File: config.mk
export PLATFORM = ihp-sg13g2
export DESIGN_NAME = wb_arbiter
export DESIGN_NICKNAME = d
export VERILOG_FILES = /design/src/rtl/wb_arbiter_pkg.sv /design/src/rtl/wb_arbiter_fifo.sv /design/src/rtl/wb_arbiter.sv
export SDC_FILE = /design/constraint.sdc
export NUM_CORES = 1
export LEC_CHECK = 0
export BUFFER_PORTS_ARGS = -buffer_cell sg13g2_buf_2
export CAP_MARGIN = 20
export CORE_UTILIZATION = 55
export CTS_CLUSTER_SIZE = 5
export DETAILED_ROUTE_END_ITERATION = 7
export GPL_TIMING_DRIVEN = 0
export PLACE_DENSITY = 0.84
export SETUP_SLACK_MARGIN = 0.1
export SYNTH_ARGS = -nofsm -noshare
export SYNTH_HDL_FRONTEND = slang
export SYNTH_SLANG_ARGS = --single-unit
File: constraint.sdc
create_clock -name clk -period 3 [get_ports clk]
set_input_delay 0.3 -clock clk [delete_from_list [all_inputs] [get_ports clk]]
set_output_delay 0.3 -clock clk [all_outputs]
set_load 0.02 [all_outputs]
File: src/rtl/wb_arbiter_pkg.sv
// Shared write-back types and constants.
// Used by wb_arbiter, reg_file and decode.
package wb_arbiter_pkg;

  localparam int REG_AW = 5;
  localparam int REG_DW = 32;
  localparam logic [REG_AW-1:0] REG_ZERO = 5'd0;

  typedef struct packed {
    logic [REG_AW-1:0] wa;
    logic [REG_DW-1:0] wd;
  } wb_entry_t;

  function automatic logic addr_hit(
    input logic [REG_AW-1:0] a,
    input logic [REG_AW-1:0] b
  );
    return (a == b) && (b != REG_ZERO);
  endfunction

endpackage

File: src/rtl/wb_arbiter_fifo.sv
// wb_fifo: load-result queue for the write-back arbiter.
// Exposes per-entry valid/wa vectors for the scoreboard.
module wb_fifo
  import wb_arbiter_pkg::*;
#(
  parameter int DEPTH = 2
) (
  input  logic                         clk,
  input  logic                         rstd,
  input  logic                         push,
  input  logic                         pop,
  input  wb_entry_t                    din,
  output wb_entry_t                    dout,
  output logic [$clog2(DEPTH):0]       count,
  output logic                         full,
  output logic                         empty,
  output logic [DEPTH-1:0]             ent_vld,
  output logic [DEPTH-1:0][REG_AW-1:0] ent_wa
);

  localparam int PW = $clog2(DEPTH);
  localparam int CW = PW + 1;

  wb_entry_t        mem_q [DEPTH];
  wb_entry_t        mem_d [DEPTH];
  logic [PW-1:0]    wr_ptr_q, wr_ptr_d;
  logic [PW-1:0]    rd_ptr_q, rd_ptr_d;
  logic [CW-1:0]    count_q, count_d;

  // next-state for storage, wrapping pointers and occupancy
  always_comb begin
    mem_d    = mem_q;
    wr_ptr_d = wr_ptr_q;
    rd_ptr_d = rd_ptr_q;
    count_d  = count_q;
    if (push) begin
      mem_d[wr_ptr_q] = din;
      wr_ptr_d        = wr_ptr_q + 1'b1;
    end
    if (pop) begin
      rd_ptr_d = rd_ptr_q + 1'b1;
    end
    if (push && !pop) begin
      count_d = count_q + 1'b1;
    end else if (pop && !push) begin
      count_d = count_q - 1'b1;
    end
  end

  // queue state; reset empties the queue
  always_ff @(posedge clk or posedge rstd) begin
    if (rstd) begin
      for (int i = 0; i < DEPTH; i++) begin
        mem_q[i] <= '0;
      end
      wr_ptr_q <= '0;
      rd_ptr_q <= '0;
      count_q  <= '0;
    end else begin
      mem_q    <= mem_d;
      wr_ptr_q <= wr_ptr_d;
      rd_ptr_q <= rd_ptr_d;
      count_q  <= count_d;
    end
  end

  // an entry is live when its offset from the head is below count
  always_comb begin
    logic [PW-1:0] off;
    ent_vld = '0;
    ent_wa  = '0;
    off     = '0;
    for (int i = 0; i < DEPTH; i++) begin
      off        = PW'(i) - rd_ptr_q;
      ent_vld[i] = ({1'b0, off} < count_q);
      ent_wa[i]  = mem_q[i].wa;
    end
  end

  assign dout  = mem_q[rd_ptr_q];
  assign count = count_q;
  assign full  = (count_q == CW'(DEPTH));
  assign empty = (count_q == '0);

endmodule

File: src/rtl/wb_arbiter.sv
// Write-back arbiter: merges ALU and load results into one write port.
// Optional macro WB_FWD_EN adds in-flight write forwarding ports.
module wb_arbiter
  import wb_arbiter_pkg::*;
#(
  parameter int DEPTH      = 2,
  parameter int STARVE_MAX = 4
) (
  input  logic              clk,
  input  logic              rstd,
  input  logic              alu_valid,
  input  logic [REG_AW-1:0] alu_wa,
  input  logic [REG_DW-1:0] alu_wd,
  input  logic              ld_valid,
  output logic              ld_ready,
  input  logic [REG_AW-1:0] ld_wa,
  input  logic [REG_DW-1:0] ld_wd,
  output logic              alu_stall,
  input  logic [REG_AW-1:0] ra1,
  input  logic [REG_AW-1:0] ra2,
  input  logic [REG_AW-1:0] qwa,
  output logic              busy1,
  output logic              busy2,
  output logic              busyw,
`ifdef WB_FWD_EN
  output logic              fwd1,
  output logic              fwd2,
  output logic [REG_DW-1:0] fwdd1,
  output logic [REG_DW-1:0] fwdd2,
`endif
  output logic [REG_AW-1:0] wa,
  output logic [REG_DW-1:0] wr,
  output logic              wren
);

  localparam int SW = $clog2(STARVE_MAX + 1);
  localparam logic [SW-1:0] STARVE_LAST = SW'(STARVE_MAX - 1);

  logic                         alu_w, push, pop, blocked;
  logic                         full, empty;
  logic [$clog2(DEPTH):0]       fifo_cnt;
  logic [DEPTH-1:0]             ent_vld;
  logic [DEPTH-1:0][REG_AW-1:0] ent_wa;
  wb_entry_t                    head;
  wb_entry_t                    ld_ent;

  logic [REG_AW-1:0] wa_q, wa_d;
  logic [REG_DW-1:0] wr_q, wr_d;
  logic              wren_q, wren_d;
  logic              stall_q, stall_d;
  logic [SW-1:0]     starve_q, starve_d;

  assign ld_ent = '{wa: ld_wa, wd: ld_wd};

  // a stalled ALU result is dropped so the drain always wins
  assign alu_w   = alu_valid && (alu_wa != REG_ZERO) && !stall_q;
  assign push    = ld_valid && !full && (ld_wa != REG_ZERO);
  assign pop     = !alu_w && !empty;
  assign blocked = alu_w && !empty;

  wb_fifo #(.DEPTH(DEPTH)) u_fifo (
    .clk     (clk),
    .rstd    (rstd),
    .push    (push),
    .pop     (pop),
    .din     (ld_ent),
    .dout    (head),
    .count   (fifo_cnt),
    .full    (full),
    .empty   (empty),
    .ent_vld (ent_vld),
    .ent_wa  (ent_wa)
  );

  // pick ALU first, else drain the queue head, else idle
  always_comb begin
    wa_d     = wa_q;
    wr_d     = wr_q;
    wren_d   = 1'b0;
    stall_d  = 1'b0;
    starve_d = '0;
    if (alu_w) begin
      wren_d = 1'b1;
      wa_d   = alu_wa;
      wr_d   = alu_wd;
    end else if (pop) begin
      wren_d = 1'b1;
      wa_d   = head.wa;
      wr_d   = head.wd;
    end
    if (blocked) begin
      if (starve_q == STARVE_LAST) begin
        stall_d = 1'b1;
      end else begin
        starve_d = starve_q + 1'b1;
      end
    end
  end

  // registered write port and starvation state
  always_ff @(posedge clk or posedge rstd) begin
    if (rstd) begin
      wa_q     <= '0;
      wr_q     <= '0;
      wren_q   <= 1'b0;
      stall_q  <= 1'b0;
      starve_q <= '0;
    end else begin
      wa_q     <= wa_d;
      wr_q     <= wr_d;
      wren_q   <= wren_d;
      stall_q  <= stall_d;
      starve_q <= starve_d;
    end
  end

  // scoreboard: any live queued load targeting the query register
  always_comb begin
    busy1 = 1'b0;
    busy2 = 1'b0;
    busyw = 1'b0;
    for (int i = 0; i < DEPTH; i++) begin
      if (ent_vld[i]) begin
        busy1 = busy1 | addr_hit(ent_wa[i], ra1);
        busy2 = busy2 | addr_hit(ent_wa[i], ra2);
        busyw = busyw | addr_hit(ent_wa[i], qwa);
      end
    end
  end

  assign ld_ready  = !full;
  assign alu_stall = stall_q;
  assign wa        = wa_q;
  assign wr        = wr_q;
  assign wren      = wren_q;

`ifdef WB_FWD_EN
  assign fwd1  = wren_q && addr_hit(wa_q, ra1);
  assign fwd2  = wren_q && addr_hit(wa_q, ra2);
  assign fwdd1 = wr_q;
  assign fwdd2 = wr_q;
`endif

`ifndef SYNTHESIS
  a_no_alu_in_stall: assert property (
    @(posedge clk) disable iff (rstd) !(stall_q && alu_valid));
  a_cnt_range: assert property (
    @(posedge clk) disable iff (rstd) fifo_cnt <= DEPTH);
`endif

endmodule

==> run summary, run 1 <==
Clock Tree Buf Depth -> 3
Count of buffers inserted at the top-level ports -> 135
Final cell count without fillers -> 760
Launch instance of the worst register-to-register path -> u_fifo.count[0]$_DFFE_PP0P_
Detailed-route via count -> 4798
CTS Buf Count -> 49
Util after Layout -> 73.59%
Net switching power figure -> 1924 uW
Start point of the worst min-delay path -> alu_wa[1]
Count of endpoints failing hold in the final timing report -> 0
Leading post-synthesis cells by instance count -> sg13g2_dfrbpq_1, sg13g2_mux2_1, sg13g2_nand2_1
Post-route minimum period -> 1.770 ns
Final wirelength -> 24510 um
Violation count after the first detailed-routing iteration -> 262
Maximum ir drop on the vdd rail -> 8803 uV
Antenna Nets Post-Route -> 0
Number of maximum-capacitance violations -> 0
Row cnt -> 36
Cts-stage hold buffer count -> 0
Total chip power -> 7771 uW
Critical path arrival -> 2.01 ns
GR Overflow Total -> 0
Flip-flop and latch count after synthesis -> 120
Net switching fraction of the power -> 24.77%
Share of total power in combinational logic -> 27.8%
Cell area power density -> 551.8 mW/mm2
Gates resized, CTS repair -> 0
Highest achievable clock rate -> 0.5650 GHz
Placeable Area -> 0.01914 mm2
Number of warnings issued by yosys -> 1
Count of antenna diodes in the layout -> 0
Die outline height -> 176.2 um
Share of the cycle needed by the critical path after routing -> 59.00%
RD Place Congestion -> 0.5110
R2r setup slk -> 1.26 ns
Sequential power share -> 43.8%
Average cell area after synthesis -> 21.06 um2
Largest family of logic cells by synthesized area -> multiplexers
Initial cell density of the core -> 57.32%
Cell depth of the worst flop-to-flop path -> 8
Final routed DRC violation total -> 0
X dimension of the die -> 176.2 um
Vias per Instance -> 6.313
Placed Instances -> 703
Worst Setup End Kind -> flip-flop
Worst-Margin Slew -> 0.4052 ns
Number of antenna violations at the first check in global routing -> 0
Area fraction of the dominant cell type after synthesis -> 53.59%
Share of cells above drive strength 1 -> 29.34%
Hold crit path type -> in -> reg
Top-level port count -> 136
Fraction of synthesized cell area in xor and xnor cells -> 4.367%
Multiplexer share of the synthesized area -> 17.81%
Type of origin of the critical path -> primary input
Worst endpoint required time -> 3.24 ns
Area added between synthesis and finish -> 28.38%
Slew HR -> 83.84%
Hpwl dp -> 18360 um
GRT Util Overall -> 10.73%
Clock root buffer -> sg13g2_buf_8
Outcome -> complete, but fails checks
Final layout net count -> 847
Critical path class -> in -> reg
Critical-path maximum fanout -> 8
End of the worst register-to-register path -> u_fifo.mem_q[37]$_DFFE_PP0P_
Internal power of the cells -> 5846 uW
Part of the Yosys area used for sequential elements -> 53.59%
Unrepaired setup endpoints after global routing -> false
Clock transition time at the flip-flop clock pins of the worst setup and hold paths -> 0.02 ns
Sink Count -> 120
H-tree Lvls -> 5
Hold path depth -> 3
Max Clock Skew -> 0.005507 ns
Clock latency reported for the late side of the worst-skew pair -> 0.36 ns
Violations in the final reports -> max-fanout violations
Pins Over Slew Limit -> 0
Simple logic cell fraction of the synthesized area -> 9.858%
Vias in the first global route -> 5046
Cell with the most instances after synthesis -> sg13g2_dfrbpq_1
Complex-gate fraction of the synthesized area -> 7.525%
First-pass GRT wire length -> 37360 um
Gate count of the mapped netlist -> 521
Setup Fix Bufs, Post-CTS -> 0
Net count after synthesis -> 614
Static leakage power -> 0.4520 uW
Total die area -> 0.03106 mm2
Area leader, netlist -> sg13g2_dfrbpq_1
Distinct cells, synth -> 32
Count of TritonRoute iterations in the first routing pass -> 5
Biggest area contributors in the synthesized netlist -> sg13g2_dfrbpq_1, sg13g2_mux2_1, sg13g2_a21oi_1, sg13g2_o21ai_1, sg13g2_nand2_1
Setup-violating endpoint count in the final report -> 0
Average routed wire per standard cell -> 32.25 um
Taps Inserted -> 0
Hold path endpoint -> wa[1]$_DFFE_PP0P_
Part of the total power dissipated in the clock network -> 28.5%
Largest net degree at the start of global routing -> 17
Most frequently used flop master after synthesis -> sg13g2_dfrbpq_1
Max-fanout violation count -> 1
CTS tree -> built
Cell Area, Synth -> 0.01097 mm2
## per-stage QoR
step	area [um2]	TNS [ns]	hold WS, ns	setup slack [ns]
2_1_floorplan	10970	0	0.2354	0.4367
3_3_place_gp	12190	-28.53	0.2539	-0.2617
3_5_place_dp	12540	0	0.2553	0.9635
4_1_cts	14080	0	0.09626	1.256
5_1_grt	14080	0	0.09802	1.161
6_report	14080	0	0.1080	1.230
## flip-flops by register name, indices dropped and copies added, names as in the netlist
name / cells
wr: 32
u_fifo.ent_wa: 10
wa: 5
wren: 1
u_fifo.count: 2
starve_q: 3
u_fifo.wr_ptr_q: 1
u_fifo.mem_q: 64
alu_stall: 1
u_fifo.rd_ptr_q: 1
## power by group through the flow
stage	registers [uW]	logic (uW)	clock network, uW
after global routing	3450	2340	2310
after CTS	3400	2160	2210
after global placement	3400	1980	0
after detailed placement	3400	2120	0
final	3400	2160	2210
after floorplan	3470	1390	0
## cell type report
| type | instances | area (um2) |
|---|---|---|
| sequential | 120 | 5879 |
| fill | 773 | 5055 |
| multi-input combinational | 349 | 4340 |
| timing repair buffer | 182 | 1566 |
| clock buffer | 49 | 1504 |
| buffer | 42 | 694.9 |
| inverter | 10 | 56.25 |
| clock inverter | 8 | 43.55 |
## logic make-up (layout without fill, tap and decap cells)
kind of cell / Yosys count / after routing
AO/OA/AOI/OAI: 86 / 86
AND/OR/NAND/NOR: 123 / 123
flip-flops: 120 / 120
buffers and inverters: 52 / 291
XOR/XNOR: 33 / 33
multiplexers: 107 / 107
## routing by layer
| metal | up-vias | track usage [%] | wire [um] |
|---|---|---|---|
| Metal1 | 2381 | - | - |
| Metal2 | 2258 | 29.20 | 13850 |
| Metal3 | 155 | 15.20 | 9725 |
| Metal4 | 4 | 0.1312 | 882 |
| Metal5 | - | 0 | 59 |
## cells in the final DEF, fill, tap and decap left out, types with 22 or more instances in the layout
cell type        count
sg13g2_buf_8        40
sg13g2_dfrbpq_1    120
sg13g2_buf_1        62
sg13g2_buf_2       145
sg13g2_nand2_1      43
sg13g2_and2_1       33
sg13g2_mux2_1      100
sg13g2_a21oi_1      38
sg13g2_buf_16       22
sg13g2_o21ai_1      36
## worst max-delay path, cell delays in order
cell             delay, ns
sg13g2_buf_2          0.08
sg13g2_nor4_2         0.23
sg13g2_a21oi_2        0.19
sg13g2_nand3b_1       0.14
sg13g2_buf_8          0.11
sg13g2_buf_1          0.33
sg13g2_buf_16         0.17
sg13g2_buf_1          0.23
sg13g2_mux2_1         0.23
## worst max-delay path by stage
stage	from	end	slack, ns
after floorplan	rstd	alu_stall$_DFF_PP0_	0.44
after global placement	rstd	wa[0]$_DFFE_PP0P_	-0.26
after detailed placement	ld_wa[1]	u_fifo.ent_wa[1]$_DFFE_PP0P_	0.96
after CTS	ld_wa[1]	u_fifo.ent_wa[1]$_DFFE_PP0P_	1.26
after global routing	ld_wa[1]	u_fifo.mem_q[37]$_DFFE_PP0P_	1.16
final	ld_wa[1]	u_fifo.mem_q[37]$_DFFE_PP0P_	1.23
Note: power is estimated with default switching activity, not from simulation.
==> run 2: changes to the inputs <==
--- a/config.mk
+++ b/config.mk
@@ -5,13 +5,14 @@
 export SDC_FILE = /design/constraint.sdc
 export NUM_CORES = 1
 export LEC_CHECK = 0
+export ABC_AREA = 1
 export BUFFER_PORTS_ARGS = -buffer_cell sg13g2_buf_2
 export CAP_MARGIN = 20
-export CORE_UTILIZATION = 55
+export CORE_UTILIZATION = 56
 export CTS_CLUSTER_SIZE = 5
 export DETAILED_ROUTE_END_ITERATION = 7
 export GPL_TIMING_DRIVEN = 0
-export PLACE_DENSITY = 0.84
+export PLACE_DENSITY = 0.85
 export SETUP_SLACK_MARGIN = 0.1
 export SYNTH_ARGS = -nofsm -noshare
 export SYNTH_HDL_FRONTEND = slang
==> constraint.sdc (replaced) <==
create_clock -name clk -period 1.7 [get_ports clk]
set_input_delay 0.17 -clock clk [delete_from_list [all_inputs] [get_ports clk]]
set_output_delay 0.17 -clock clk [all_outputs]
set_load 0.02 [all_outputs]
==> run summary, run 2 <==
Vias in the first global route -> 6081 (was 5046)
Critical path class -> reg -> reg (was in -> reg)
Post-Place Cell Area -> 0.01285 mm2 (was 0.01254 mm2)
Number of warnings issued by yosys -> 1 (unchanged)
Vias per Instance -> 6.053 (was 6.313)
Count of antenna diodes in the layout -> 0 (unchanged)
CTS tree -> built (unchanged)
Average routed wire per standard cell -> 28.28 um (was 32.25 um)
Cell with the most instances after synthesis -> sg13g2_nand2_1 (was sg13g2_dfrbpq_1)
Biggest area contributors in the synthesized netlist -> sg13g2_dfrbpq_1, sg13g2_nand2_1, sg13g2_o21ai_1, sg13g2_nand2_2, sg13g2_inv_1 (was sg13g2_dfrbpq_1, sg13g2_mux2_1, sg13g2_a21oi_1, sg13g2_o21ai_1, sg13g2_nand2_1)
Number of maximum-capacitance violations -> 0 (unchanged)
Share of total power in combinational logic -> 27.8% (about the same)
End of the worst register-to-register path -> wr[27]$_DFFE_PP0P_ (was u_fifo.mem_q[37]$_DFFE_PP0P_)
Distinct cells, synth -> 29 (was 32)
Taps Inserted -> 0 (unchanged)
Final layout net count -> 1111 (was 847)
Placement-stage worst setup slack -> -0.1878 ns (was 0.9635 ns)
Worst endpoint required time -> 1.93 ns (was 3.24 ns)
Maximum ir drop on the vdd rail -> 12190 uV (was 8803 uV)
Setup-violating endpoint count in the final report -> 0 (unchanged)
Clock Tree Buf Depth -> 3 (unchanged)
GR Overflow Total -> 0 (unchanged)
H-tree Lvls -> 5 (unchanged)
Highest achievable clock rate -> 0.6517 GHz
Area leader, netlist -> sg13g2_dfrbpq_1 (unchanged)
Share of cells above drive strength 1 -> 28.91% (was 29.34%)
Antenna Nets Post-Route -> 0 (unchanged)
Most frequent standard cell in the layout excluding fill and tap cells -> sg13g2_nand2_1 (was sg13g2_buf_2)
Sequential power share -> 43.7% (was 43.8%)
Hold path endpoint -> wr[16]$_DFFE_PP0P_ (was wa[1]$_DFFE_PP0P_)
CTS Buf Count -> 49 (unchanged)
Count of endpoints failing hold in the final timing report -> 0 (unchanged)
Outcome -> complete, but fails checks (unchanged)
RD Place Congestion -> 0.5569 (was 0.5110)
Start point of the worst min-delay path -> alu_wd[16] (was alu_wa[1])
Final routed DRC violation total -> 0 (unchanged)
Count of TritonRoute iterations in the first routing pass -> 5 (unchanged)
Type of origin of the critical path -> flip-flop (was primary input)
Wire length on Metal2 -> 14970 um (was 13850 um)
Top-level port count -> 136 (unchanged)
Initial cell density of the core -> 56.81% (was 57.32%)
First-pass GRT wire length -> 42650 um (was 37360 um)
Net switching power figure -> 3866 uW (was 1924 uW)
Commonest cells after routing, fill and taps aside -> sg13g2_nand2_1, sg13g2_buf_2, sg13g2_dfrbpq_1 (was sg13g2_buf_2, sg13g2_dfrbpq_1, sg13g2_mux2_1)
Die outline height -> 176.5 um (was 176.2 um)
Metal4 wirelength from detailed routing -> 2081 um (was 882 um)
Share of the cycle needed by the critical path after routing -> 90.26%
Count of buffers inserted at the top-level ports -> 135 (unchanged)
Gate count of the mapped netlist -> 719 (was 521)
GRT Util Overall -> 12.13% (was 10.73%)
Register name with the most flops -> u_fifo.mem_q (unchanged)
Violation count after the first detailed-routing iteration -> 435 (was 262)
Unrepaired setup endpoints after global routing -> true (was false)
Cell Area, Synth -> 0.01121 mm2 (was 0.01097 mm2)
Internal power of the cells -> 9953 uW (was 5846 uW)
Static leakage power -> 0.4335 uW (was 0.4520 uW)
Area fraction of the dominant cell type after synthesis -> 52.43% (was 53.59%)
Total die area -> 0.03115 mm2 (was 0.03106 mm2)
Launch instance of the worst register-to-register path -> u_fifo.count[1]$_DFFE_PP0P_ (was u_fifo.count[0]$_DFFE_PP0P_)
Part of the Yosys area used for sequential elements -> 52.43% (was 53.59%)
Largest register FFs -> 64 (unchanged)
Critical path arrival -> 1.77 ns (was 2.01 ns)
Most frequently used flop master after synthesis -> sg13g2_dfrbpq_1 (unchanged)
Critical-path maximum fanout -> 8 (unchanged)
Hold path depth -> 3 (unchanged)
Slew HR -> 89.28% (was 83.84%)
Worst-Margin Slew -> 0.2688 ns (was 0.4052 ns)
X dimension of the die -> 176.5 um (was 176.2 um)
Net count after synthesis -> 812 (was 614)
Cell depth of the worst flop-to-flop path -> 10 (was 8)
Average cell area after synthesis -> 15.60 um2 (was 21.06 um2)
Min setup slack post-route -> 0.1655 ns (was 1.230 ns)
Detailed-route via count -> 6198 (was 4798)
Hold crit path type -> in -> reg (unchanged)
Non-Filler Cell Area, Final -> 0.01538 mm2 (was 0.01408 mm2)
Area added between synthesis and finish -> 37.18% (was 28.38%)
Start point of the critical path -> u_fifo.count[1]$_DFFE_PP0P_ (was ld_wa[1])
Post-route minimum period -> 1.534 ns
Clock transition time at the flip-flop clock pins of the worst setup and hold paths -> 0.02 ns (about the same)
Max Clock Skew -> 0.007142 ns (was 0.005507 ns)
R2r setup slk -> 0.17 ns (was 1.26 ns)
Largest net degree at the start of global routing -> 17 (unchanged)
Leading post-synthesis cells by instance count -> sg13g2_nand2_1, sg13g2_dfrbpq_1, sg13g2_o21ai_1 (was sg13g2_dfrbpq_1, sg13g2_mux2_1, sg13g2_nand2_1)
Violations in the final reports -> max-fanout violations (unchanged)
Flip-flop and latch count after synthesis -> 120 (unchanged)
Util after Layout -> 77.94% (was 73.59%)
Routed wire length on Metal3 -> 11850 um (was 9725 um)
Net switching fraction of the power -> 27.97% (was 24.77%)
Max-fanout violation count -> 1 (unchanged)
Pins Over Slew Limit -> 0 (unchanged)
Placeable Area -> 0.01974 mm2 (was 0.01914 mm2)
Cell area power density -> 898.3 mW/mm2 (was 551.8 mW/mm2)
Number of antenna violations at the first check in global routing -> 0 (unchanged)
Final wirelength -> 28960 um (was 24510 um)
Hpwl dp -> 19510 um (was 18360 um)
Worst Setup End Kind -> flip-flop (unchanged)
Part of the total power dissipated in the clock network -> 28.5% (about the same)
Sink Count -> 120 (unchanged)
Clock latency reported for the late side of the worst-skew pair -> 0.36 ns (about the same)
Row cnt -> 37 (was 36)
Clock root buffer -> sg13g2_buf_8 (unchanged)
## run 2: cell types whose count changed after synthesis, sizes merged, moves of 14 or more
cell / previous run / this run
mux2: 107 / 0
and2: 33 / 2
inv: 10 / 95
o21ai: 36 / 118
xnor2: 21 / 7
a21oi: 40 / 7
nand2: 43 / 239
nand3: 5 / 40
## run 2: worst max-delay path by stage
stage / end / slack [ns] / depth (start not counted)
after floorplan: alu_stall$_DFF_PP0_ / 0.27 / 1
after global placement: wr[11]$_DFFE_PP0P_ / -0.22 / 2
after detailed placement: u_fifo.mem_q[65]$_DFFE_PP0P_ / -0.19 / 12
after CTS: u_fifo.ent_wa[2]$_DFFE_PP0P_ / 0.13 / 11
after global routing: wr[27]$_DFFE_PP0P_ / 0.03 / 10
final: wr[27]$_DFFE_PP0P_ / 0.17 / 10
## run 2: kinds of logic after synthesis
family,count (synthesis),synth area share [%]
AOI/OAI and AO/OA,137,11.47
xor gates and xnor gates,14,1.812
buffers and inverters,130,10.39
DFF,120,52.43
and+or+nand+nor,318,23.90
## run 2: routing by layer
| layer | share of wire, % | track usage [%] | vias up |
|---|---|---|---|
| Metal5 | 0.20 | 0 | - |
| Metal4 | 7.2 | 0.7849 | 16 |
| Metal3 | 41 | 17.96 | 322 |
| Metal2 | 52 | 31.35 | 2872 |
| Metal1 | - | - | 2988 |
## run 2: area by class of cell
class,instances,area (um2)
repair buffers,248,2611
clock inverters,8,43.55
multi-input cells,469,4179
flip-flops and latches,120,5879
inverters,95,529.8
fillers,738,4355
plain buffers,35,636.9
clock buffers,49,1504
## run 2: what timing repair did
| action | in CTS | in global routing |
|---|---|---|
| hold buffers | 54 | 2 |
| endpoints found under the setup margin | 56 | 82 |
| gates resized for setup | 10 | 12 |
| hold endpoints to repair | 84 | 2 |
| setup buffers | 0 | 1 |
## run 2: critical path: stages, from the launching register on
cell             delay [ns]
sg13g2_dfrbpq_1        0.18
sg13g2_buf_4           0.12
sg13g2_nor2_1          0.09
sg13g2_inv_1           0.08
sg13g2_nand2_2         0.10
sg13g2_inv_2           0.06
sg13g2_buf_1           0.22
sg13g2_buf_2           0.16
sg13g2_buf_1           0.20
sg13g2_nand2_1         0.14
sg13g2_nand3_1         0.07
## run 2: power groups by stage
| stage | clock [uW] | combinational [uW] | sequential (uW) |
|---|---|---|---|
| floorplan | 0 | 2160 | 6150 |
| global placement | 0 | 3320 | 6000 |
| detailed placement | 0 | 3570 | 6020 |
| CTS | 3920 | 3710 | 6010 |
| global route | 4090 | 4190 | 6120 |
| finish | 3940 | 3840 | 6040 |
## run 2: metrics by stage
step / hold WS, ns / setup TNS [ns] / instances / power (uW)
after floorplan: 0.2343 / 0 / 719 / 8303
after global placement: 0.2528 / -22.17 / 854 / 9312
after detailed placement: 0.2448 / -8.011 / 910 / 9586
after CTS: 0.00007364 / 0 / 1021 / 13640
after global routing: 0.008422 / 0 / 1024 / 14400
final: 0.01434 / 0 / 1024 / 13820
